Note: the PDK is modified. The flow below ran on ASAP7 with modified .lib files, in which the cells' delays, pin capacitances and power were randomly rescaled. The results are therefore not those of the original ASAP7. The other PDK files (.lef, .gds, wire RC) are unchanged.

--- src/rtl/bcd2bin_seq.sv ---
// bcd2bin_seq: sequential packed-BCD to binary converter, one digit per clock,
// with saturation on overflow and rejection of non-decimal digits.
module bcd2bin_seq #(
    parameter int W = 8,
    parameter int D = 3
) (
    input  logic           clk,
    input  logic           reset_n,
    input  logic           start,
    input  logic [4*D-1:0] bcd,
    output logic           ready,
    output logic           done,
    output logic [W-1:0]   bin,
    output logic           ovf,
    output logic           err
);
    localparam int CW = $clog2(D + 1);

    typedef enum logic [1:0] {IDLE, CONV, DONE} state_t;

    state_t         state, state_nx;
    logic [4*D-1:0] sr, acc, acc_nx;
    logic [CW-1:0]  cnt;
    logic           bad, last, big;

    always_comb begin
        bad = 1'b0;
        for (int i = 0; i < D; i++) bad = bad | (bcd[4*i +: 4] > 4'd9);
    end

    // acc*10 as shifts keeps the sum at the accumulator width
    assign acc_nx = (acc << 3) + (acc << 1) + {{(4*D-4){1'b0}}, sr[4*D-1 -: 4]};
    assign last   = cnt == CW'(D - 1);
    assign big    = (acc_nx >> W) != '0;

    always_ff @(posedge clk or negedge reset_n) begin
        if (!reset_n) state <= IDLE;
        else          state <= state_nx;
    end

    always_comb begin
        state_nx = state == IDLE ? (start ? (bad ? DONE : CONV) : IDLE) :
                   state == CONV ? (last ? DONE : CONV) : IDLE;
    end

    always_comb begin
        ready = state == IDLE;
    end

    always_ff @(posedge clk or negedge reset_n) begin
        if (!reset_n) begin
            sr   <= '0;
            acc  <= '0;
            cnt  <= '0;
            bin  <= '0;
            ovf  <= 1'b0;
            err  <= 1'b0;
            done <= 1'b0;
        end else begin
            done <= state_nx == DONE;
            if (state == IDLE && start) begin
                sr  <= bcd;
                acc <= '0;
                cnt <= '0;
                bin <= '0;
                ovf <= 1'b0;
                err <= bad;
            end else if (state == CONV) begin
                acc <= acc_nx;
                sr  <= sr << 4;
                cnt <= cnt + 1'b1;
                if (last) begin
                    ovf <= big;
                    bin <= big ? '1 : W'(acc_nx);
                end
            end
        end
    end
endmodule

--- config.mk ---
export PLATFORM = asap7
export DESIGN_NAME = bcd2bin_seq
export DESIGN_NICKNAME = d
export VERILOG_FILES = /design/src/rtl/bcd2bin_seq.sv
export SDC_FILE = /design/constraint.sdc
export NUM_CORES = 1
export LEC_CHECK = 0
export BUFFER_PORTS_ARGS = -buffer_cell BUFx2_ASAP7_75t_R
export CORE_MARGIN = 3
export CORE_UTILIZATION = 40
export CORNER = TC
export DETAILED_ROUTE_END_ITERATION = 8
export MAX_ROUTING_LAYER = M5
export PLACE_DENSITY = 0.56
export SYNTH_ARGS = -nofsm -noshare
export SYNTH_HDL_FRONTEND = slang
export SYNTH_SLANG_ARGS = --single-unit
export TC_NLDM_LIB_FILES = /design/modified/asap7sc7p5t_AO_RVT_TT_nldm_211120.lib /design/modified/asap7sc7p5t_INVBUF_RVT_TT_nldm_220122.lib /design/modified/asap7sc7p5t_OA_RVT_TT_nldm_211120.lib /design/modified/asap7sc7p5t_SIMPLE_RVT_TT_nldm_211120.lib /design/modified/asap7sc7p5t_SEQ_RVT_TT_nldm_220123.lib
--- constraint.sdc ---
# times in ps, capacitances in fF
create_clock -name clk -period 2350 [get_ports clk]
set_clock_uncertainty 15 [all_clocks]
set_input_delay 470 -clock clk [delete_from_list [all_inputs] [get_ports clk]]
set_output_delay 470 -clock clk [all_outputs]
set_load 3 [all_outputs]
--- asap7_excerpts/config.mk ---
# Some lines of asap7/config.mk
# The design's config.mk overrides what is set with ?=.
export DONT_USE_CELLS          = *x1p*_ASAP7* *xp*_ASAP7*
export DONT_USE_CELLS          += SDF* ICG*
export PLACE_DENSITY ?= 0.60
export MIN_ROUTING_LAYER       ?= M2
export MIN_CLK_ROUTING_LAYER   ?= M4
export MAX_ROUTING_LAYER       ?= M7
--- asap7_excerpts/tech.lef ---
# Some lines of asap7/lef/asap7_tech_1x_201209.lef
LAYER M2
  TYPE ROUTING ;
  DIRECTION HORIZONTAL ;
  WIDTH 0.018 ;
  PITCH 0.045 0.036 ;
END M2
LAYER M3
  TYPE ROUTING ;
  DIRECTION VERTICAL ;
  PITCH 0.036 ;
  WIDTH 0.018 ;
END M3
LAYER M4
  TYPE ROUTING ;
  DIRECTION HORIZONTAL ;
  PITCH 0.048 ;
  WIDTH 0.024 ;
END M4
LAYER M5
  TYPE ROUTING ;
  DIRECTION VERTICAL ;
  PITCH 0.048 ;
  WIDTH 0.024 ;
END M5
LAYER M6
  TYPE ROUTING ;
  DIRECTION HORIZONTAL ;
  PITCH 0.064 ;
  WIDTH 0.032 ;
END M6
LAYER M7
  TYPE ROUTING ;
  DIRECTION VERTICAL ;
  PITCH 0.064 ;
  WIDTH 0.032 ;
  TYPE ROUTING ;
  DIRECTION VERTICAL ;
END M7
# Some lines of asap7/lef/asap7sc7p5t_28_R_1x_220121a.lef
SITE asap7sc7p5t
  CLASS CORE ;
  SIZE 0.054 BY 0.270 ;
END asap7sc7p5t
--- asap7_excerpts/setRC.tcl ---
# Some lines of asap7/setRC.tcl
# kohm/um and fF/um, for estimates until the routed wires are extracted.
set_layer_rc -layer M2 -resistance 4.62311E-02 -capacitance 1.84542E-01
set_layer_rc -layer M3 -resistance 3.63251E-02 -capacitance 1.53955E-01
set_layer_rc -layer M4 -resistance 2.03083E-02 -capacitance 1.89434E-01
set_layer_rc -layer M5 -resistance 1.93005E-02 -capacitance 1.71593E-01
set_layer_rc -layer M6 -resistance 1.18619E-02 -capacitance 1.76146E-01
set_layer_rc -layer M7 -resistance 1.25311E-02 -capacitance 1.47030E-01
set_wire_rc -signal -resistance 3.23151E-02 -capacitance 1.73323E-01
set_wire_rc -clock -resistance 5.13971E-02 -capacitance 1.44549E-01
--- asap7_excerpts/modified/cells.lib ---
/* Modified .lib (not the original ASAP7 values) */
/* An excerpt, not the whole library; the values are the modified ones that the flow read. It holds,
   for a selection of cell families, the type with the most total area after synthesis (run 1). It
   also covers part of the worst setup path after layout (run 1). Delay tables are given for some
   arcs of that path, cut to the rows and columns near its slews and loads. Where several tables fit
   an arc's edges, the slowest sets its delay; tables that set no delay on this path are left out.
   The other tables are samples, cut to their first index points. All files have the units and
   conditions of the first. Everything else is left out. */
/* /design/modified/asap7sc7p5t_AO_RVT_TT_nldm_211120.lib (modified) */
library (asap7sc7p5t_AO_RVT_TT_nldm_211120) {
  delay_model : table_lookup;
  capacitive_load_unit (1,ff);
  leakage_power_unit : "1pW";
  time_unit : "1ps";
  voltage_unit : "1V";
  nom_voltage : 0.7;
  lu_table_template (delay_template_7x7_x1) {
    variable_1 : input_net_transition;
    variable_2 : total_output_net_capacitance;
  }
  cell (AO21x1_ASAP7_75t_R) {
    area : 0.08748;
    leakage_power () {
      value : 61.8798;
    }
    pin (Y) {
      direction : output;
      function : "(A1 * A2) + (B)";
      max_capacitance : 46.08;
    }
    pin (A1) {
      direction : input;
      capacitance : 0.539344;
    }
    pin (A2) {
      direction : input;
      capacitance : 0.552919;
    }
    pin (B) {
      direction : input;
      capacitance : 0.553615;
    }
  }
  cell (AOI22x1_ASAP7_75t_R) {
    area : 0.1458;
    pin (Y) {
      direction : output;
      function : "(!A1 * !B1) + (!A1 * !B2) + (!A2 * !B1) + (!A2 * !B2)";
      max_capacitance : 46.08;
      timing () {
        related_pin : "B1";
        timing_sense : negative_unate;
        timing_type : combinational;
        when : "(!A1 * A2 * B2)";
        cell_rise (delay_template_7x7_x1) {
          index_1 ("5, 10, 20");
          index_2 ("0.72, 1.44");
          values ( \
            "13.4145, 16.4427", \
            "14.9429, 17.9835", \
            "17.7753, 20.89" \
          );
        }
      }
    }
    pin (A1) {
      direction : input;
      capacitance : 1.03911;
    }
    pin (A2) {
      direction : input;
      capacitance : 1.16931;
    }
    pin (B1) {
      direction : input;
      capacitance : 0.948131;
    }
    pin (B2) {
      direction : input;
      capacitance : 1.08771;
    }
  }
}
/* /design/modified/asap7sc7p5t_INVBUF_RVT_TT_nldm_220122.lib (modified) */
library (asap7sc7p5t_INVBUF_RVT_TT_nldm_211120) {
  lu_table_template (delay_template_7x7_x1) {
    variable_1 : input_net_transition;
    variable_2 : total_output_net_capacitance;
  }
  cell (BUFx2_ASAP7_75t_R) {
    area : 0.0729;
    leakage_power () {
      value : 152.797;
    }
    pin (Y) {
      direction : output;
      function : "A";
      max_capacitance : 92.16;
      timing () {
        related_pin : "A";
        timing_sense : positive_unate;
        timing_type : combinational;
        cell_rise (delay_template_7x7_x1) {
          index_1 ("5, 10, 20");
          index_2 ("1.44, 2.88, 5.76");
          values ( \
            "25.7086, 30.7421, 39.8122", \
            "28.4073, 33.3349, 42.5714", \
            "33.3115, 38.2725, 47.3026" \
          );
        }
      }
    }
    pin (A) {
      direction : input;
      capacitance : 0.646478;
    }
  }
  cell (INVx1_ASAP7_75t_R) {
    area : 0.04374;
    leakage_power () {
      value : 49.624;
    }
    pin (Y) {
      direction : output;
      function : "!A";
      max_capacitance : 46.08;
      timing () {
        related_pin : "A";
        timing_sense : negative_unate;
        timing_type : combinational;
        cell_rise (delay_template_7x7_x1) {
          index_1 ("5, 10");
          index_2 ("0.72, 1.44, 2.88");
          values ( \
            "7.52879, 10.727, 16.9773", \
            "9.4823, 12.6613, 18.8711" \
          );
        }
      }
    }
    pin (A) {
      direction : input;
      capacitance : 0.849301;
    }
  }
}
/* /design/modified/asap7sc7p5t_OA_RVT_TT_nldm_211120.lib (modified) */
library (asap7sc7p5t_OA_RVT_TT_nldm_211120) {
  lu_table_template (delay_template_7x7_x1) {
    variable_1 : input_net_transition;
    variable_2 : total_output_net_capacitance;
  }
  cell (OA211x2_ASAP7_75t_R) {
    area : 0.11664;
    pin (Y) {
      direction : output;
      function : "(A1 * B * C) + (A2 * B * C)";
      max_capacitance : 92.16;
      timing () {
        related_pin : "A1";
        timing_sense : positive_unate;
        timing_type : combinational;
        cell_rise (delay_template_7x7_x1) {
          index_1 ("10, 20, 40");
          index_2 ("1.44, 2.88");
          values ( \
            "30.7377, 35.3866", \
            "34.1702, 38.8023", \
            "40.5957, 45.2467" \
          );
        }
      }
    }
    pin (A1) {
      direction : input;
      capacitance : 0.517378;
    }
    pin (A2) {
      direction : input;
      capacitance : 0.547922;
    }
    pin (B) {
      direction : input;
      capacitance : 0.417441;
    }
    pin (C) {
      direction : input;
      capacitance : 0.428721;
    }
  }
  cell (OAI21x1_ASAP7_75t_R) {
    area : 0.11664;
    leakage_power () {
      value : 74.2451;
    }
    pin (Y) {
      direction : output;
      function : "(!A1 * !A2) + (!B)";
      max_capacitance : 46.08;
    }
    pin (A1) {
      direction : input;
      capacitance : 1.17914;
    }
    pin (A2) {
      direction : input;
      capacitance : 1.00965;
    }
    pin (B) {
      direction : input;
      capacitance : 1.32573;
    }
  }
}
/* /design/modified/asap7sc7p5t_SIMPLE_RVT_TT_nldm_211120.lib (modified) */
library (asap7sc7p5t_SIMPLE_RVT_TT_nldm_211120) {
  lu_table_template (delay_template_7x7_x1) {
    variable_1 : input_net_transition;
    variable_2 : total_output_net_capacitance;
  }
  power_lut_template (power_template_7x7_x1) {
    variable_1 : input_transition_time;
    variable_2 : total_output_net_capacitance;
  }
  cell (AND4x1_ASAP7_75t_R) {
    area : 0.10206;
    leakage_power () {
      value : 65.4107;
    }
    pin (Y) {
      direction : output;
      function : "(A * B * C * D)";
      max_capacitance : 46.08;
      timing () {
        related_pin : "C";
        timing_sense : positive_unate;
        timing_type : combinational;
        cell_fall (delay_template_7x7_x1) {
          index_1 ("20, 40, 80");
          index_2 ("0.72, 1.44");
          values ( \
            "33.0682, 37.3733", \
            "41.9711, 46.4213", \
            "53.9795, 58.6559" \
          );
        }
      }
    }
    pin (A) {
      direction : input;
      capacitance : 0.588674;
    }
    pin (B) {
      direction : input;
      capacitance : 0.546996;
    }
    pin (C) {
      direction : input;
      capacitance : 0.543811;
    }
    pin (D) {
      direction : input;
      capacitance : 0.562101;
    }
  }
  cell (FAx1_ASAP7_75t_R) {
    area : 0.20412;
    leakage_power () {
      value : 220.677;
    }
    pin (CON) {
      direction : output;
      function : "(!A * !B) + (!A * !CI) + (!B * !CI)";
      max_capacitance : 46.08;
    }
    pin (SN) {
      direction : output;
      function : "(A * B * !CI) + (A * !B * CI) + (!A * B * CI) + (!A * !B * !CI)";
      max_capacitance : 46.08;
    }
    pin (A) {
      direction : input;
      capacitance : 1.79042;
    }
    pin (B) {
      direction : input;
      capacitance : 1.95678;
    }
    pin (CI) {
      direction : input;
      capacitance : 1.46457;
    }
  }
  cell (MAJx2_ASAP7_75t_R) {
    area : 0.13122;
    pin (Y) {
      direction : output;
      function : "(A * B) + (A * C) + (B * C)";
      max_capacitance : 92.16;
      timing () {
        related_pin : "B";
        timing_sense : positive_unate;
        timing_type : combinational;
        when : "(!A * C)";
        cell_rise (delay_template_7x7_x1) {
          index_1 ("80, 160, 320");
          index_2 ("1.44, 2.88, 5.76");
          values ( \
            "84.9471, 92.5383, 105.551", \
            "107.194, 115.1, 128.212", \
            "135.405, 144.612, 158.386" \
          );
        }
      }
    }
    pin (A) {
      direction : input;
      capacitance : 0.585666;
    }
    pin (B) {
      direction : input;
      capacitance : 1.10516;
    }
    pin (C) {
      direction : input;
      capacitance : 0.93983;
    }
  }
  cell (NAND2x1_ASAP7_75t_R) {
    area : 0.08748;
    leakage_power () {
      value : 96.7096;
    }
    pin (Y) {
      direction : output;
      function : "(!A) + (!B)";
      max_capacitance : 46.08;
      timing () {
        related_pin : "A";
        timing_sense : negative_unate;
        timing_type : combinational;
        cell_rise (delay_template_7x7_x1) {
          index_1 ("5, 10, 20");
          index_2 ("0.72, 1.44");
          values ( \
            "19.7165, 25.3485", \
            "22.9757, 28.7926", \
            "29.9263, 35.6335" \
          );
        }
      }
    }
    pin (A) {
      direction : input;
      capacitance : 0.910968;
    }
    pin (B) {
      direction : input;
      capacitance : 0.911105;
    }
  }
  cell (NOR2x1_ASAP7_75t_R) {
    area : 0.08748;
    leakage_power () {
      value : 71.3946;
    }
    pin (Y) {
      direction : output;
      function : "(!A * !B)";
      max_capacitance : 46.08;
      timing () {
        related_pin : "A";
        timing_sense : negative_unate;
        timing_type : combinational;
        cell_rise (delay_template_7x7_x1) {
          index_1 ("5, 10, 20");
          index_2 ("0.72, 1.44");
          values ( \
            "14.1491, 18.4264", \
            "16.4414, 20.7524", \
            "20.0809, 24.8779" \
          );
        }
      }
    }
    pin (A) {
      direction : input;
      capacitance : 1.2517;
    }
    pin (B) {
      direction : input;
      capacitance : 1.27147;
    }
  }
  cell (OR3x1_ASAP7_75t_R) {
    area : 0.08748;
    leakage_power () {
      value : 64.2112;
    }
    pin (Y) {
      direction : output;
      function : "(A) + (B) + (C)";
      max_capacitance : 46.08;
      timing () {
        related_pin : "A";
        timing_sense : positive_unate;
        timing_type : combinational;
        cell_rise (delay_template_7x7_x1) {
          index_1 ("5, 10, 20");
          index_2 ("0.72, 1.44");
          values ( \
            "15.1674, 18.6561", \
            "17.0777, 20.5598", \
            "20.3552, 23.8457" \
          );
        }
      }
      internal_power () {
        related_pin : "C";
        rise_power (power_template_7x7_x1) {
          index_1 ("5, 10, 20");
          index_2 ("0.72, 1.44");
          values ( \
            "0.118816, 0.123787", \
            "0.114435, 0.119314", \
            "0.109876, 0.11369" \
          );
        }
      }
    }
    pin (A) {
      direction : input;
      capacitance : 0.532358;
    }
    pin (B) {
      direction : input;
      capacitance : 0.497756;
    }
    pin (C) {
      direction : input;
      capacitance : 0.498013;
    }
  }
  cell (TIEHIx1_ASAP7_75t_R) {
    area : 0.04374;
    leakage_power () {
      value : 0.499795;
    }
    pin (H) {
      direction : output;
      function : "1";
    }
  }
  cell (XNOR2x2_ASAP7_75t_R) {
    area : 0.16038;
    leakage_power () {
      value : 212.883;
    }
    pin (Y) {
      direction : output;
      function : "(A * B) + (!A * !B)";
      max_capacitance : 92.16;
      internal_power () {
        related_pin : "B";
        when : "!A";
        rise_power (power_template_7x7_x1) {
          index_1 ("5, 10, 20");
          index_2 ("1.44, 2.88");
          values ( \
            "0.479897, 0.487578", \
            "0.476017, 0.48338", \
            "0.470304, 0.477667" \
          );
        }
      }
    }
    pin (A) {
      direction : input;
      capacitance : 0.865663;
    }
    pin (B) {
      direction : input;
      capacitance : 0.83691;
    }
  }
  cell (XOR2x2_ASAP7_75t_R) {
    area : 0.16038;
    pin (Y) {
      direction : output;
      function : "(A * !B) + (!A * B)";
      max_capacitance : 92.16;
      timing () {
        related_pin : "B";
        timing_sense : negative_unate;
        timing_type : combinational;
        when : "A";
        cell_fall (delay_template_7x7_x1) {
          index_1 ("10, 20");
          index_2 ("5.76, 11.52");
          values ( \
            "39.8633, 50.5265", \
            "42.2587, 52.9222" \
          );
        }
      }
    }
    pin (A) {
      direction : input;
      capacitance : 0.819545;
    }
    pin (B) {
      direction : input;
      capacitance : 0.865108;
    }
  }
}
/* /design/modified/asap7sc7p5t_SEQ_RVT_TT_nldm_220123.lib (modified) */
library (asap7sc7p5t_SEQ_RVT_TT_nldm_220123) {
  lu_table_template (delay_template_7x7) {
    variable_1 : input_net_transition;
    variable_2 : total_output_net_capacitance;
  }
  power_lut_template (passive_power_template_7x1) {
    variable_1 : input_transition_time;
  }
  cell (DFFASRHQNx1_ASAP7_75t_R) {
    area : 0.37908;
    leakage_power () {
      value : 167.362;
    }
    pin (QN) {
      direction : output;
      function : "IQN";
      max_capacitance : 46.08;
      timing () {
        related_pin : "CLK";
        timing_sense : non_unate;
        timing_type : rising_edge;
        cell_fall (delay_template_7x7) {
          index_1 ("20, 40, 80");
          index_2 ("5.76, 11.52");
          values ( \
            "129.464, 162.112", \
            "138.028, 170.699", \
            "150.447, 183.124" \
          );
        }
      }
    }
    pin (CLK) {
      direction : input;
      capacitance : 0.467528;
      internal_power () {
        when : "(!D * !RESETN * !SETN * !QN)";
        rise_power (passive_power_template_7x1) {
          index_1 ("5, 10");
          values ( \
            "0.256333, 0.253544" \
          );
        }
      }
    }
    pin (D) {
      direction : input;
      capacitance : 0.567296;
    }
    pin (RESETN) {
      direction : input;
      capacitance : 0.747188;
    }
    pin (SETN) {
      direction : input;
      capacitance : 1.09024;
    }
    ff (IQN,IQNN) {
      clear : "!SETN";
      clocked_on : "CLK";
      next_state : "!D";
      preset : "!RESETN";
    }
  }
}
Results with the modified .lib:
## Cells and area after synthesis (run 1), for the excerpt's cell types

Cells by type:

| cell | count | total area (µm²) |
|---|---|---|
| DFFASRHQNx1 | 37 | 14.026 |
| XNOR2x2 | 18 | 2.887 |
| OR3x1 | 21 | 1.837 |
| NOR2x1 | 20 | 1.750 |
| OAI21x1 | 14 | 1.633 |
| AO21x1 | 18 | 1.575 |
| INVx1 | 29 | 1.268 |
| AND4x1 | 10 | 1.021 |
| XOR2x2 | 5 | 0.802 |
| BUFx2 | 10 | 0.729 |
| NAND2x1 | 8 | 0.700 |
| AOI22x1 | 3 | 0.437 |
| FAx1 | 2 | 0.408 |
| MAJx2 | 3 | 0.394 |
| OA211x2 | 2 | 0.233 |
| TIEHIx1 | 1 | 0.044 |
| other types (24) | 65 | 8.384 |
| total | 266 | 38.127 |

## Cell delays on the worst setup path of the routed design (run 1)

Extracted parasitics: loads include the wires, and delays are computed at the effective capacitance, not at the whole load.

- Kind: reg2reg
- Clock arrival at the launching flip-flop: 84.8 ps

Arcs:

| cell | timing arc | edge in and out | input wire delay (ps) | input slew (ps) | load capacitance (fF) | cell delay (ps) | output arrival (ps) |
|---|---|---|---|---|---|---|---|
| DFFASRHQNx1 | CLK to QN | rise to fall | 0.0 | 51.5 | 6.90 | 147.8 | 232.6 |
| FAx1 | CI to CON | fall to rise | 0.4 | 99.1 | 2.91 | 128.9 | 362.0 |
| FAx1 | CON to SN | rise to fall | 0.0 | 167.1 | 2.55 | 102.8 | 464.8 |
| FAx1 | CI to CON | fall to rise | 0.2 | 162.0 | 3.38 | 168.5 | 633.5 |
| MAJx2 | B to Y | rise to rise | 0.2 | 214.4 | 0.71 | 112.6 | 746.3 |
| OA22x2 | A2 to Y | rise to rise | 0.1 | 29.4 | 2.79 | 36.1 | 782.4 |
| OA211x2 | A1 to Y | rise to rise | 0.2 | 22.7 | 1.06 | 33.8 | 816.3 |
| XOR2x2 | B to Y | rise to fall | 0.1 | 14.1 | 8.26 | 44.7 | 861.1 |
| AND4x1 | C to Y | fall to fall | 1.6 | 41.0 | 1.04 | 44.2 | 907.0 |
| AOI22x1 | B1 to Y | fall to rise | 0.1 | 18.9 | 0.66 | 17.2 | 924.3 |

- Data arrival time: 924.3 ps
- Required time: 2,393.3 ps
- Slack: 1,469.0 ps

Results with the modified .lib:
==> summary.md, run 1 <==
| Metric | Value |
|---|---|
| Power density normalized to cell area | `2890 nW/um2` |
| Routability Congestion | `0.561` |
| Via count normalized by instance count | `6.39` |
| Number of antenna-violating nets in the routed design | `0` |
| Clock Root Buffer | `BUFx2_ASAP7_75t_R` |
| Critical path peak fanout | `10` |
| Library cell occupying the most area in the post-synthesis netlist | `DFFASRHQNx1_ASAP7_75t_R` |
| Number of hold-repair buffers added at the cts stage | `0` |
| Routed len/inst | `1.99 um` |
| Area of the die | `248 um2` |
| Largest delay share family, worst path | `adder cells` |
| Worst reg2reg setup slack | `1469 ps` |
| Fraction of post-synthesis cell area in the top cell type by area | `36.8%` |
| Mean cell area of the mapped netlist | `0.143 um2` |
| Dominant cell type by count on the critical path | `FAx1_ASAP7_75t_R` |
| R2R depth | `8` |
| FILL cells | `489` |
| Wire length of the first global-routing pass | `1.24 mm` |
| CTS clk-pin slew, worst paths | `54 ps` |
| Count of buffers inserted at the top-level ports | `26` |
| PnR Total Power | `0.123 mW` |
| List of most frequent post-synthesis cells | `37 x DFFASRHQNx1_ASAP7_75t_R, 29 x INVx1_ASAP7_75t_R, 21 x OR3x1_ASAP7_75t_R` |
| Worst hold path class | `reg2reg` |
| Post-cts resize count | `0` |
| Critical Path Stages | `8` |
| Largest stage delay on the critical path | `232 ps` |
| Horiz. Die Dim | `15.8 um` |
| Antenna diodes | `0` |
| Die height | `15.8 um` |
| Number of distinct library cell variants in the gate-level netlist after synthesis | `40` |
| Maximum number of buffers from clock root to sink | `2` |
| Non-filler instance count after layout | `389` |
| Final slew viol count | `0` |
| Number of failing hold endpoints at the final stage | `0` |
| Achievable clock frequency | `1140 MHz` |
| Number of H-tree branching levels | `2` |
| Cell with the most instances after synthesis | `DFFASRHQNx1_ASAP7_75t_R` |
| Starting density of the core | `41.5%` |
| Overflow after GRT | `0` |
| Startpoint of the most critical register-to-register path | `acc[2]` |
| Number of standard cells after synthesis | `266` |
| Pin count of the biggest net entering global routing | `38` |
| Clock tree from TritonCTS | `done` |
| Startpoint class of the critical path | `flip-flop` |
| Critical path destination | `bin[0]` |
| Num CTS Buffers | `5` |
| CORE AREA | `91.9 um2` |
| Type of element capturing the critical path | `flip-flop` |
| Number of standard-cell rows in the floorplan | `35` |
| Via Count | `2484` |
| Worst Path Class, Setup | `reg2reg` |
| Layout Utilization | `46.1%` |
| Critical-path cell list | `FAx1 -> FAx1 -> MAJx2 -> OA22x2 -> OA211x2 -> XOR2x2 -> AND4x1 -> AOI22x1` |
| R2R Path End | `bin[0]` |
| Number of instances in the placed design | `381` |
| Worst setup path start | `acc[2]` |
| Critical path arrival | `924 ps` |
| Setup ws final | `1469 ps` |
| Placement-stage worst setup slack | `1475 ps` |
| Worst relative slew slack | `23.1%` |
| Total Wirelength | `776 um` |
| Post-synth ARST share | `100%` |
| Clock latency on the worst-skew pair | `87 ps` |
| Setup TNS | `0 ps` |
| Synth Warn # | `1` |
| Post-synthesis instance area | `38.1 um2` |
| Sequential area share after synthesis | `36.8%` |
| Register bit count reported by yosys | `37` |
| DRC violation count after routing | `0` |
| Endpoint required time on the critical path | `2393 ps` |
| Global routing usage summed across all routing layers | `4.98%` |
| NumNets Final | `335` |
| Leakage power of the design | `21.7 nW` |
| Area growth from synthesis to layout | `11.1%` |
| Final setup violation count | `0` |
| Cell with the largest stage delay on the worst path | `FAx1_ASAP7_75t_R` |
| Detailed-routing iteration count for the pre-antenna-repair pass | `4` |
| Number of buffer and inverter stages on the critical path | `0` |
| Share of cells above drive strength 1 | `28.2%` |
| Unrepaired setup endpoints after global routing | `false` |
| Maximum vdd drop | `0.938 mV` |
| Post-detail-place hpwl | `566 um` |
| Final period util | `37.5%` |
| I/O pin cnt | `27` |
| Commonest register cell after synthesis | `DFFASRHQNx1_ASAP7_75t_R` |
| Number of clock sinks | `37` |
| Slew at the pin closest to its max-slew limit | `246 ps` |
| Number of design-rule violations left by the first detailed-router iteration | `83` |
| Number of maximum-capacitance violations | `0` |
| Via count of the first global-routing pass | `2424` |
| Shortest period the worst path allows | `881 ps` |
| Number of setup buffers added after CTS | `0` |
| Status | `completed` |
| Largest cells by area after synthesis | `DFFASRHQNx1_ASAP7_75t_R 37%, XNOR2x2_ASAP7_75t_R 7.6%, OR3x1_ASAP7_75t_R 4.8%, NOR2x1_ASAP7_75t_R 4.6%, OAI21x1_ASAP7_75t_R 4.3%` |
[where the power goes]
group          internal, mW  total [mW]  leakage, nW  switching (mW)
registers            0.0251      0.0375         3.34          0.0124
logic                0.0347      0.0764         17.9          0.0417
clock network       0.00217     0.00868        0.533         0.00652
total                0.0620       0.123         21.7          0.0606
[area by class of cell]
cell class / count / area [um2] / area share (%)
multi-input cells: 181 / 20.9 / 49.3
flip-flops and latches: 37 / 14.0 / 33.1
repair buffers: 27 / 1.98 / 4.68
clock buffers: 6 / 0.437 / 1.03
tie cells: 37 / 1.62 / 3.82
inverters: 29 / 1.27 / 2.99
clock inverters: 2 / 0.102 / 0.241
well taps: 70 / 2.04 / 4.82
[layout by cell type (no fill, tap or decap), types with 2 or more instances in the layout]
master	Yosys	final
DFFASRHQNx1_ASAP7_75t_R	37	37
AOI21x1_ASAP7_75t_R	8	8
AOI22x1_ASAP7_75t_R	3	3
XNOR2x2_ASAP7_75t_R	18	18
OA21x2_ASAP7_75t_R	8	8
AO221x1_ASAP7_75t_R	8	8
OAI22x1_ASAP7_75t_R	2	2
TIEHIx1_ASAP7_75t_R	1	37
AND3x1_ASAP7_75t_R	5	5
AND2x2_ASAP7_75t_R	5	5
OAI21x1_ASAP7_75t_R	14	14
OA211x2_ASAP7_75t_R	2	2
OR3x1_ASAP7_75t_R	21	21
OR2x2_ASAP7_75t_R	5	5
AO31x2_ASAP7_75t_R	2	2
MAJx2_ASAP7_75t_R	3	3
AND4x1_ASAP7_75t_R	10	10
NOR2x1_ASAP7_75t_R	20	20
FAx1_ASAP7_75t_R	2	2
XOR2x2_ASAP7_75t_R	5	5
BUFx2_ASAP7_75t_R	10	32
AO32x1_ASAP7_75t_R	2	2
INVx1_ASAP7_75t_R	29	30
AO21x1_ASAP7_75t_R	18	18
NAND2x1_ASAP7_75t_R	8	8
XNOR2x1_ASAP7_75t_R	2	2
[registers in the layout (all words and copies together), names as in the netlist]
signal / cells
acc: 11
bin: 8
cnt: 2
done: 1
err: 1
ovf: 1
sr: 12
state: 1
[logic make-up (layout without fill, tap and decap cells)]
family | count (synthesis) | count (layout) | share of synthesized area (%)
flip-flops | 37 | 37 | 36.8
AND/OR/NAND/NOR | 77 | 77 | 18.9
XOR/XNOR | 25 | 25 | 10.6
AO/OA/AOI/OAI | 73 | 73 | 22.8
other | 1 | 37 | 0.115
buffers and inverters | 47 | 64 | 8.30
adder cells (fa/ha/maj) | 6 | 6 | 2.49
[how the worst min path moves through the flow]
stage,from,to,cells after the start
2_1_floorplan,err,err,1
5_1_grt,err,err,1
3_3_place_gp,err,err,1
3_5_place_dp,err,err,1
4_1_cts,err,err,1
6_report,err,err,1
[metrics by stage]
stage | instance area (um2) | hold slack (ps)
after floorplan | 39.7 | 69.4
after global placement | 41.8 | 72.9
after detailed placement | 41.8 | 73.6
after CTS | 42.4 | 71.6
after global routing | 42.4 | 73.2
final | 42.4 | 70.3
[metal layers]
layer | routed length, um | vias to the layer above | part of all wire (%) | track usage, %
M6 | 0 | 0 | 0 | -
M4 | 69 | 18 | 8.9 | 2.12
M3 | 390 | 92 | 50 | 7.94
M5 | 14 | 0 | 1.8 | 0.708
M7 | 0 | - | 0 | -
M2 | 302 | 1405 | 39 | 7.78
M1 | - | 969 | - | -
No activity file was read; power rests on OpenSTA's default activity.
==> run 2, diff against run 1 <==
Settings changed: ABC_AREA from default to 1.
Clock period 2350 ps to 880 ps, I/O delays scaled along.
Results with the modified .lib:
==> run 2 against run 1 <==
Sequential power increased to 2.6 times the previous value. Register-to-register slack got worse by 1400 ps. Fmax increased by 5.1%. Largest cell class unchanged. Clock power increased to 2.6 times the previous value. Non-clock buffer count increased by 1. Setup slack got worse by 1400 ps. Die area decreased by 1.6%. Critical path type unchanged. Critical path depth increased by 1.
==> summary.md, run 2 <==
| Metric | Value |
|---|---|
| Cell with the largest stage delay on the worst path | `FAx1_ASAP7_75t_R` |
| Flip-flop count of the largest register after layout | `12 (unchanged)` |
| Maximum number of buffers from clock root to sink | `2 (unchanged)` |
| Antenna diodes | `0 (unchanged)` |
| Detailed-routing iteration count for the pre-antenna-repair pass | `4 (unchanged)` |
| Final slew viol count | `0 (unchanged)` |
| Endpoint required time on the critical path | `923 ps (-1470 ps)` |
| Number of buffer and inverter stages on the critical path | `0 (unchanged)` |
| Die height | `15.6 um (-0.78%)` |
| Clock latency on the worst-skew pair | `89 ps (+2 ps)` |
| Leakage power of the design | `20.1 nW (-7.6%)` |
| Largest registers | `sr (12), acc (11), bin (8)` |
| Largest register by flop count | `sr` |
| Area growth from synthesis to layout | `13.6%` |
| Largest cells by area after synthesis | `DFFASRHQNx1_ASAP7_75t_R 38%, NOR2x1_ASAP7_75t_R 6.6%, XOR2x2_ASAP7_75t_R 6.0%, INVx1_ASAP7_75t_R 5.4%, OAI21x1_ASAP7_75t_R 5.3%` |
| Setup TNS | `0 ps (unchanged)` |
| Mean cell area of the mapped netlist | `0.136 um2 (-5.3%)` |
| Critical-path cell list | `FAx1 -> FAx1 -> OR2x2 -> OAI21x1 -> AOI21x1 -> XNOR2x2 -> AOI21x1 -> AO21x1 -> OAI21x1` |
| Starting density of the core | `42.1% (+0.63 points)` |
| Routability Congestion | `0.613 (+9.2%)` |
| Number of antenna-violating nets in the routed design | `0 (unchanged)` |
| List of most frequent post-synthesis cells | `46 x INVx1_ASAP7_75t_R, 37 x DFFASRHQNx1_ASAP7_75t_R, 28 x NOR2x1_ASAP7_75t_R` |
| I/O pin cnt | `27 (unchanged)` |
| CTS clk-pin slew, worst paths | `55 ps (+2 ps)` |
| Largest delay share family, worst path | `adder cells` |
| Slew at the pin closest to its max-slew limit | `250 ps (+3.73 ps)` |
| Worst hold path class | `reg2reg` |
| Horiz. Die Dim | `15.6 um (-0.78%)` |
| Routed len/inst | `1.84 um (-8.0%)` |
| Number of hold-repair buffers added at the cts stage | `0 (unchanged)` |
| Final period util | `95.2% (+58 points)` |
| Critical path peak fanout | `6 (-4)` |
| Hold Path Depth | `1 (unchanged)` |
| Power density normalized to cell area | `8180 nW/um2 (+180%)` |
| Number of failing hold endpoints at the final stage | `0 (unchanged)` |
| Library cell occupying the most area in the post-synthesis netlist | `DFFASRHQNx1_ASAP7_75t_R` |
| Share of cells above drive strength 1 | `26.8% (-1.4 points)` |
| Number of design-rule violations left by the first detailed-router iteration | `64 (-23%)` |
| Number of clock sinks | `37 (unchanged)` |
| Largest stage delay on the critical path | `277 ps (+46 ps)` |
| Overflow after GRT | `0 (unchanged)` |
| Number of instances in the placed design | `392 (+2.9%)` |
| Pin count of the biggest net entering global routing | `38 (unchanged)` |
| Status | `completed` |
| Area of the die | `245 um2 (-1.6%)` |
| Number of standard-cell rows in the floorplan | `34 (-2.9%)` |
| Sequential area share after synthesis | `37.7% (+0.94 points)` |
| NumNets Final | `348 (+3.9%)` |
| Via count of the first global-routing pass | `2366 (-2.4%)` |
| Fraction of post-synthesis cell area in the top cell type by area | `37.7% (+0.94 points)` |
| Critical Path Stages | `9 (+1)` |
| R2R depth | `9 (+1)` |
| Type of element capturing the critical path | `flip-flop` |
| Post-synthesis instance area | `37.2 um2 (-2.5%)` |
| Wire length of the first global-routing pass | `1.21 mm (-2.1%)` |
| Clock Root Buffer | `BUFx2_ASAP7_75t_R` |
| Post-detail-place hpwl | `583 um (+3.1%)` |
| Post-synth ARST share | `100% (unchanged)` |
| Clock tree from TritonCTS | `done` |
| Number of setup buffers added after CTS | `0 (unchanged)` |
| Via count normalized by instance count | `6.12 (-4.2%)` |
| Register bit count reported by yosys | `37 (unchanged)` |
| Critical path arrival | `881 ps (-43 ps)` |
| Number of distinct library cell variants in the gate-level netlist after synthesis | `30 (-25%)` |
| DRC violation count after routing | `0 (unchanged)` |
| Total Wirelength | `734 um (-5.4%)` |
| Startpoint class of the critical path | `flip-flop` |
| Count of buffers inserted at the top-level ports | `26 (unchanged)` |
| Global routing usage summed across all routing layers | `4.89% (-0.096 points)` |
| Number of H-tree branching levels | `2 (unchanged)` |
| Unrepaired setup endpoints after global routing | `false` |
| Number of maximum-capacitance violations | `0 (unchanged)` |
| Cell with the most instances after synthesis | `INVx1_ASAP7_75t_R` |
| Achievable clock frequency | `1190 MHz (+5.1%)` |
| Num CTS Buffers | `5 (unchanged)` |
| Commonest register cell after synthesis | `DFFASRHQNx1_ASAP7_75t_R` |
| Maximum vdd drop | `1.55 mV (+65%)` |
| Non-filler instance count after layout | `400 (+2.8%)` |
| Most common library cell in the layout ignoring fill and taps | `INVx1_ASAP7_75t_R` |
| Worst relative slew slack | `21.9% (-1.2 points)` |
| Commonest cells after routing, fill and taps aside | `47 x INVx1_ASAP7_75t_R, 37 x DFFASRHQNx1_ASAP7_75t_R, 37 x TIEHIx1_ASAP7_75t_R, 32 x BUFx2_ASAP7_75t_R, 28 x NOR2x1_ASAP7_75t_R` |
| Shortest period the worst path allows | `838 ps (-43.0 ps)` |
| CORE AREA | `88.2 um2 (-3.9%)` |
| Number of standard cells after synthesis | `274 (+3.0%)` |
| Via Count | `2446 (-1.5%)` |
| Worst Path Class, Setup | `reg2reg` |
| Post-cts resize count | `0 (unchanged)` |
| Final setup violation count | `0 (unchanged)` |
| Synth Warn # | `1 (unchanged)` |
==> run 2: changes by cell type in the layout (fill, tap and decap cells not counted), moves of 9 or more <==
cell / change
AO21x1_ASAP7_75t_R: -10
AND3x1_ASAP7_75t_R: +9
XNOR2x2_ASAP7_75t_R: -10
INVx1_ASAP7_75t_R: +17
OR3x1_ASAP7_75t_R: -16
XOR2x2_ASAP7_75t_R: +9
AND4x1_ASAP7_75t_R: -9
==> run 2: final timing paths <==
path	startpoint	to	slack [ps]
max	acc[2]	ovf	42
min	bin[0]	bin[0]	68
max reg2reg	acc[2]	ovf	42
min reg2reg	bin[0]	bin[0]	68
max in group asynchronous	reset_n	acc[4]	694
min in group asynchronous	reset_n	sr[9]	98
==> run 2: routing by layer <==
layer	part of all wire [%]	global-route usage [%]	wire [um]	up-vias
M1	-	-	-	958
M3	47	7.12	347	97
M4	9.4	1.77	69	21
M2	40	8.45	296	1370
M5	2.7	0.956	20	0
M7	0	-	0	-
M6	0	-	0	0
==> run 2: worst register-to-register path, delay by kind of cell, from the launching register on <==
kind	cells	stage delay (ps)
adder cells (fa/ha/maj)	2	426
flip-flops	1	146
AO/OA/AOI/OAI	5	129
AND/OR/NAND/NOR	1	63
XOR/XNOR	1	31
==> run 2: per-stage QoR <==
step	utilization (%)	total power, mW	area (um2)	hold slack (ps)	setup slack, ps
6_report	47.9	0.346	42.3	68.0	41.9
5_1_grt	47.9	0.364	42.3	72.7	5.94
4_1_cts	47.9	0.349	42.3	68.8	26.9
3_5_place_dp	47.3	0.326	41.7	71.3	44.8
3_3_place_gp	47.3	0.325	41.7	71.1	62.1
2_1_floorplan	-	0.304	38.8	68.1	88.1
==> run 2: layout make-up <==
class,instances,area (um2)
Multi-Input combinational cell,172,19.8
Fill cell,500,46.0
Clock buffer,6,0.437
Clock inverter,2,0.102
Inverter,50,2.25
Tap cell,68,1.98
Tie cell,37,1.62
Timing Repair Buffer,28,2.07
Sequential cell,37,14.0
==> run 2: cell families after synthesis <==
kind of cell / share of synthesized area [%]
xor+xnor: 9.96
fa+ha+maj: 1.10
compound gates: 23.0
simple gates: 19.1
other cells: 0.118
flops: 37.7
buf+inv: 8.98
==> run 2: report_power, final <==
group	internal (mW)	total (mW)	switching (mW)
combinational	0.0938	0.225	0.131
clock	0.00578	0.0229	0.0172
sequential	0.0733	0.0979	0.0247
==> run 3, diff against run 2 <==
Settings changed: REMOVE_ABC_BUFFERS from default to 1.
Results with the modified .lib:
==> run 3 against run 2 <==
Clock-buffer cell count is the same. Fmax grew 2.5%. Non-clock buffer count grew 1. Largest power group unchanged. Sequential share of layout area is essentially flat. Global-route usage shrank 0.070 points. Clock power shrank 7%.
==> summary.md, run 3 (same netlist as run 2, synthesis figures left out) <==
| Metric | Value |
|---|---|
| Number of maximum-capacitance violations | `0 (unchanged)` |
| Number of standard-cell rows in the floorplan | `34 (unchanged)` |
| Die height | `15.6 um (unchanged)` |
| Area growth from synthesis to layout | `13.7% (about the same)` |
| Via count normalized by instance count | `6.02 (-1.6%)` |
| Via count of the first global-routing pass | `2297 (-2.9%)` |
| Status | `completed` |
| Achievable clock frequency | `1220 MHz (+2.5%)` |
| Overflow after GRT | `0 (unchanged)` |
| Endpoint required time on the critical path | `919 ps (-4 ps)` |
| Clock tree from TritonCTS | `done` |
| Routability Congestion | `0.601 (-1.9%)` |
| Largest register by flop count | `sr` |
| Layout Utilization | `47.9% (about the same)` |
| Startpoint class of the critical path | `flip-flop` |
| Antenna diodes | `0 (unchanged)` |
| Shortest period the worst path allows | `818 ps (-20.5 ps)` |
| Count of buffers inserted at the top-level ports | `26 (unchanged)` |
| Final setup violation count | `0 (unchanged)` |
| Worst hold path class | `reg2reg` |
| Final period util | `92.9% (-2.3 points)` |
| Post-detail-place hpwl | `581 um (-0.34%)` |
| Setup ws final | `62.4 ps (+20.5 ps)` |
| Detailed-routing iteration count for the pre-antenna-repair pass | `4 (unchanged)` |
| Largest stage delay on the critical path | `271 ps (-6 ps)` |
| Wire length of the first global-routing pass | `1.19 mm (-2.1%)` |
| Number of antenna-violating nets in the routed design | `0 (unchanged)` |
| Flop pwr share | `28.1% (-0.2 points)` |
| Number of clock sinks | `37 (unchanged)` |
| Dominant cell type by count on the critical path | `AOI21x1_ASAP7_75t_R` |
| Maximum vdd drop | `1.72 mV (+11%)` |
| NumNets Final | `349 (+0.29%)` |
| Setup TNS | `0 ps (unchanged)` |
| Routed len/inst | `1.82 um (-1.1%)` |
| Horiz. Die Dim | `15.6 um (unchanged)` |
| CORE AREA | `88.2 um2 (unchanged)` |
| Clk pwr share | `6.2% (-0.4 points)` |
| Largest registers | `sr (12), acc (11), bin (8)` |
| Largest delay share family, worst path | `adder cells` |
| Num CTS Buffers | `5 (unchanged)` |
| Net load switching power | `0.172 mW (-0.47%)` |
| Clock latency on the worst-skew pair | `85 ps (-4 ps)` |
| Power density normalized to cell area | `8160 nW/um2 (-0.24%)` |
| Cell with the largest stage delay on the worst path | `FAx1_ASAP7_75t_R` |
| Internal Pwr Total | `0.173 mW (+0.13%)` |
| Flip-flop count of the largest register after layout | `12 (unchanged)` |
| I/O pin cnt | `27 (unchanged)` |
| FILL cells | `494 (-1.2%)` |
| Share of cells above drive strength 1 | `26.8% (unchanged)` |
| Placement-stage worst setup slack | `68.6 ps (+23.9 ps)` |
| Net switching fraction of the power | `49.8% (-0.15 points)` |
| Clock Root Buffer | `BUFx2_ASAP7_75t_R` |
| Commonest cells after routing, fill and taps aside | `47 x INVx1_ASAP7_75t_R, 37 x DFFASRHQNx1_ASAP7_75t_R, 37 x TIEHIx1_ASAP7_75t_R, 32 x BUFx2_ASAP7_75t_R, 28 x NOR2x1_ASAP7_75t_R` |
| Final slew viol count | `0 (unchanged)` |
| Pin count of the biggest net entering global routing | `38 (unchanged)` |
| Leakage power of the design | `20.2 nW (+0.37%)` |
| Critical path arrival | `857 ps (-24 ps)` |
| Number of hold-repair buffers added at the cts stage | `0 (unchanged)` |
| Worst relative slew slack | `22.4% (+0.43 points)` |
| Total Wirelength | `726 um (-1.1%)` |
| Type of element capturing the critical path | `flip-flop` |
| Maximum number of buffers from clock root to sink | `2 (unchanged)` |
| Post-cts resize count | `0 (unchanged)` |
| Number of H-tree branching levels | `2 (unchanged)` |
| Worst Path Class, Setup | `reg2reg` |
| Number of buffer and inverter stages on the critical path | `0 (unchanged)` |
| DRC violation count after routing | `0 (unchanged)` |
| Number of failing hold endpoints at the final stage | `0 (unchanged)` |
| Number of design-rule violations left by the first detailed-router iteration | `56 (-13%)` |
| Area of the die | `245 um2 (unchanged)` |
| Critical path peak fanout | `6 (unchanged)` |
| Unrepaired setup endpoints after global routing | `false` |
| Starting density of the core | `42.1% (unchanged)` |
| Logic pwr share | `65.7% (+0.7 points)` |
| Number of setup buffers added after CTS | `0 (unchanged)` |
| Global routing usage summed across all routing layers | `4.82% (-0.070 points)` |
| CTS clk-pin slew, worst paths | `49 ps (-7 ps)` |
| Most common library cell in the layout ignoring fill and taps | `INVx1_ASAP7_75t_R` |
| Slew at the pin closest to its max-slew limit | `248 ps (-1.38 ps)` |
| Via Count | `2406 (-1.6%)` |
| Critical-path cell list | `FAx1 -> FAx1 -> OR2x2 -> OAI21x1 -> AOI21x1 -> XNOR2x2 -> AOI21x1 -> AO21x1 -> AOI21x1` |
==> run 3: area by class of cell <==
class / instances / area [um2] / area share (%)
Multi-Input combinational cell: 172 / 19.8 / 46.8
Sequential cell: 37 / 14.0 / 33.2
Inverter: 50 / 2.25 / 5.31
Timing Repair Buffer: 29 / 2.16 / 5.10
Tap cell: 68 / 1.98 / 4.69
Tie cell: 37 / 1.62 / 3.83
Clock buffer: 6 / 0.437 / 1.03
Clock inverter: 1 / 0.0437 / 0.103
==> run 3: path summary, 6_finish.rpt <==
kind	from	endpoint	slack, ps	cells past startpoint
worst max-delay path	acc[0]	bin[7]	62	9
worst min register to register	bin[3]	bin[3]	68	1
worst max register to register	acc[0]	bin[7]	62	9
worst min-delay path	bin[3]	bin[3]	68	1
max in group asynchronous	reset_n	acc[4]	695	2
min in group asynchronous	reset_n	acc[9]	104	2
==> run 3: power groups by stage <==
stage	combinational [mW]	sequential (mW)	clock, mW
4_1_cts	0.229	0.0974	0.0219
5_1_grt	0.240	0.0993	0.0232
6_report	0.227	0.0970	0.0213
2_1_floorplan	0.197	0.0962	0
3_3_place_gp	0.228	0.0991	0
3_5_place_dp	0.228	0.0994	0
==> run 3: per-layer routing <==
layer	share of wire, %	wire length [um]	global-route usage, %
M2	43	313	8.58
M3	46	335	7.04
M4	8.0	58	1.56
M5	2.5	18	0.827
M6	0	0	-
M7	0	0	-
==> run 3: through the flow <==
stage / cells / cell area, um2 / hold slack (ps) / total power [mW]
after detailed placement: 393 / 41.8 / 73.0 / 0.327
after CTS: 400 / 42.3 / 69.5 / 0.348
final: 400 / 42.3 / 68.3 / 0.345
after floorplan: 296 / 37.7 / 68.1 / 0.293
after global placement: 393 / 41.8 / 71.0 / 0.327
after global routing: 400 / 42.3 / 73.4 / 0.363
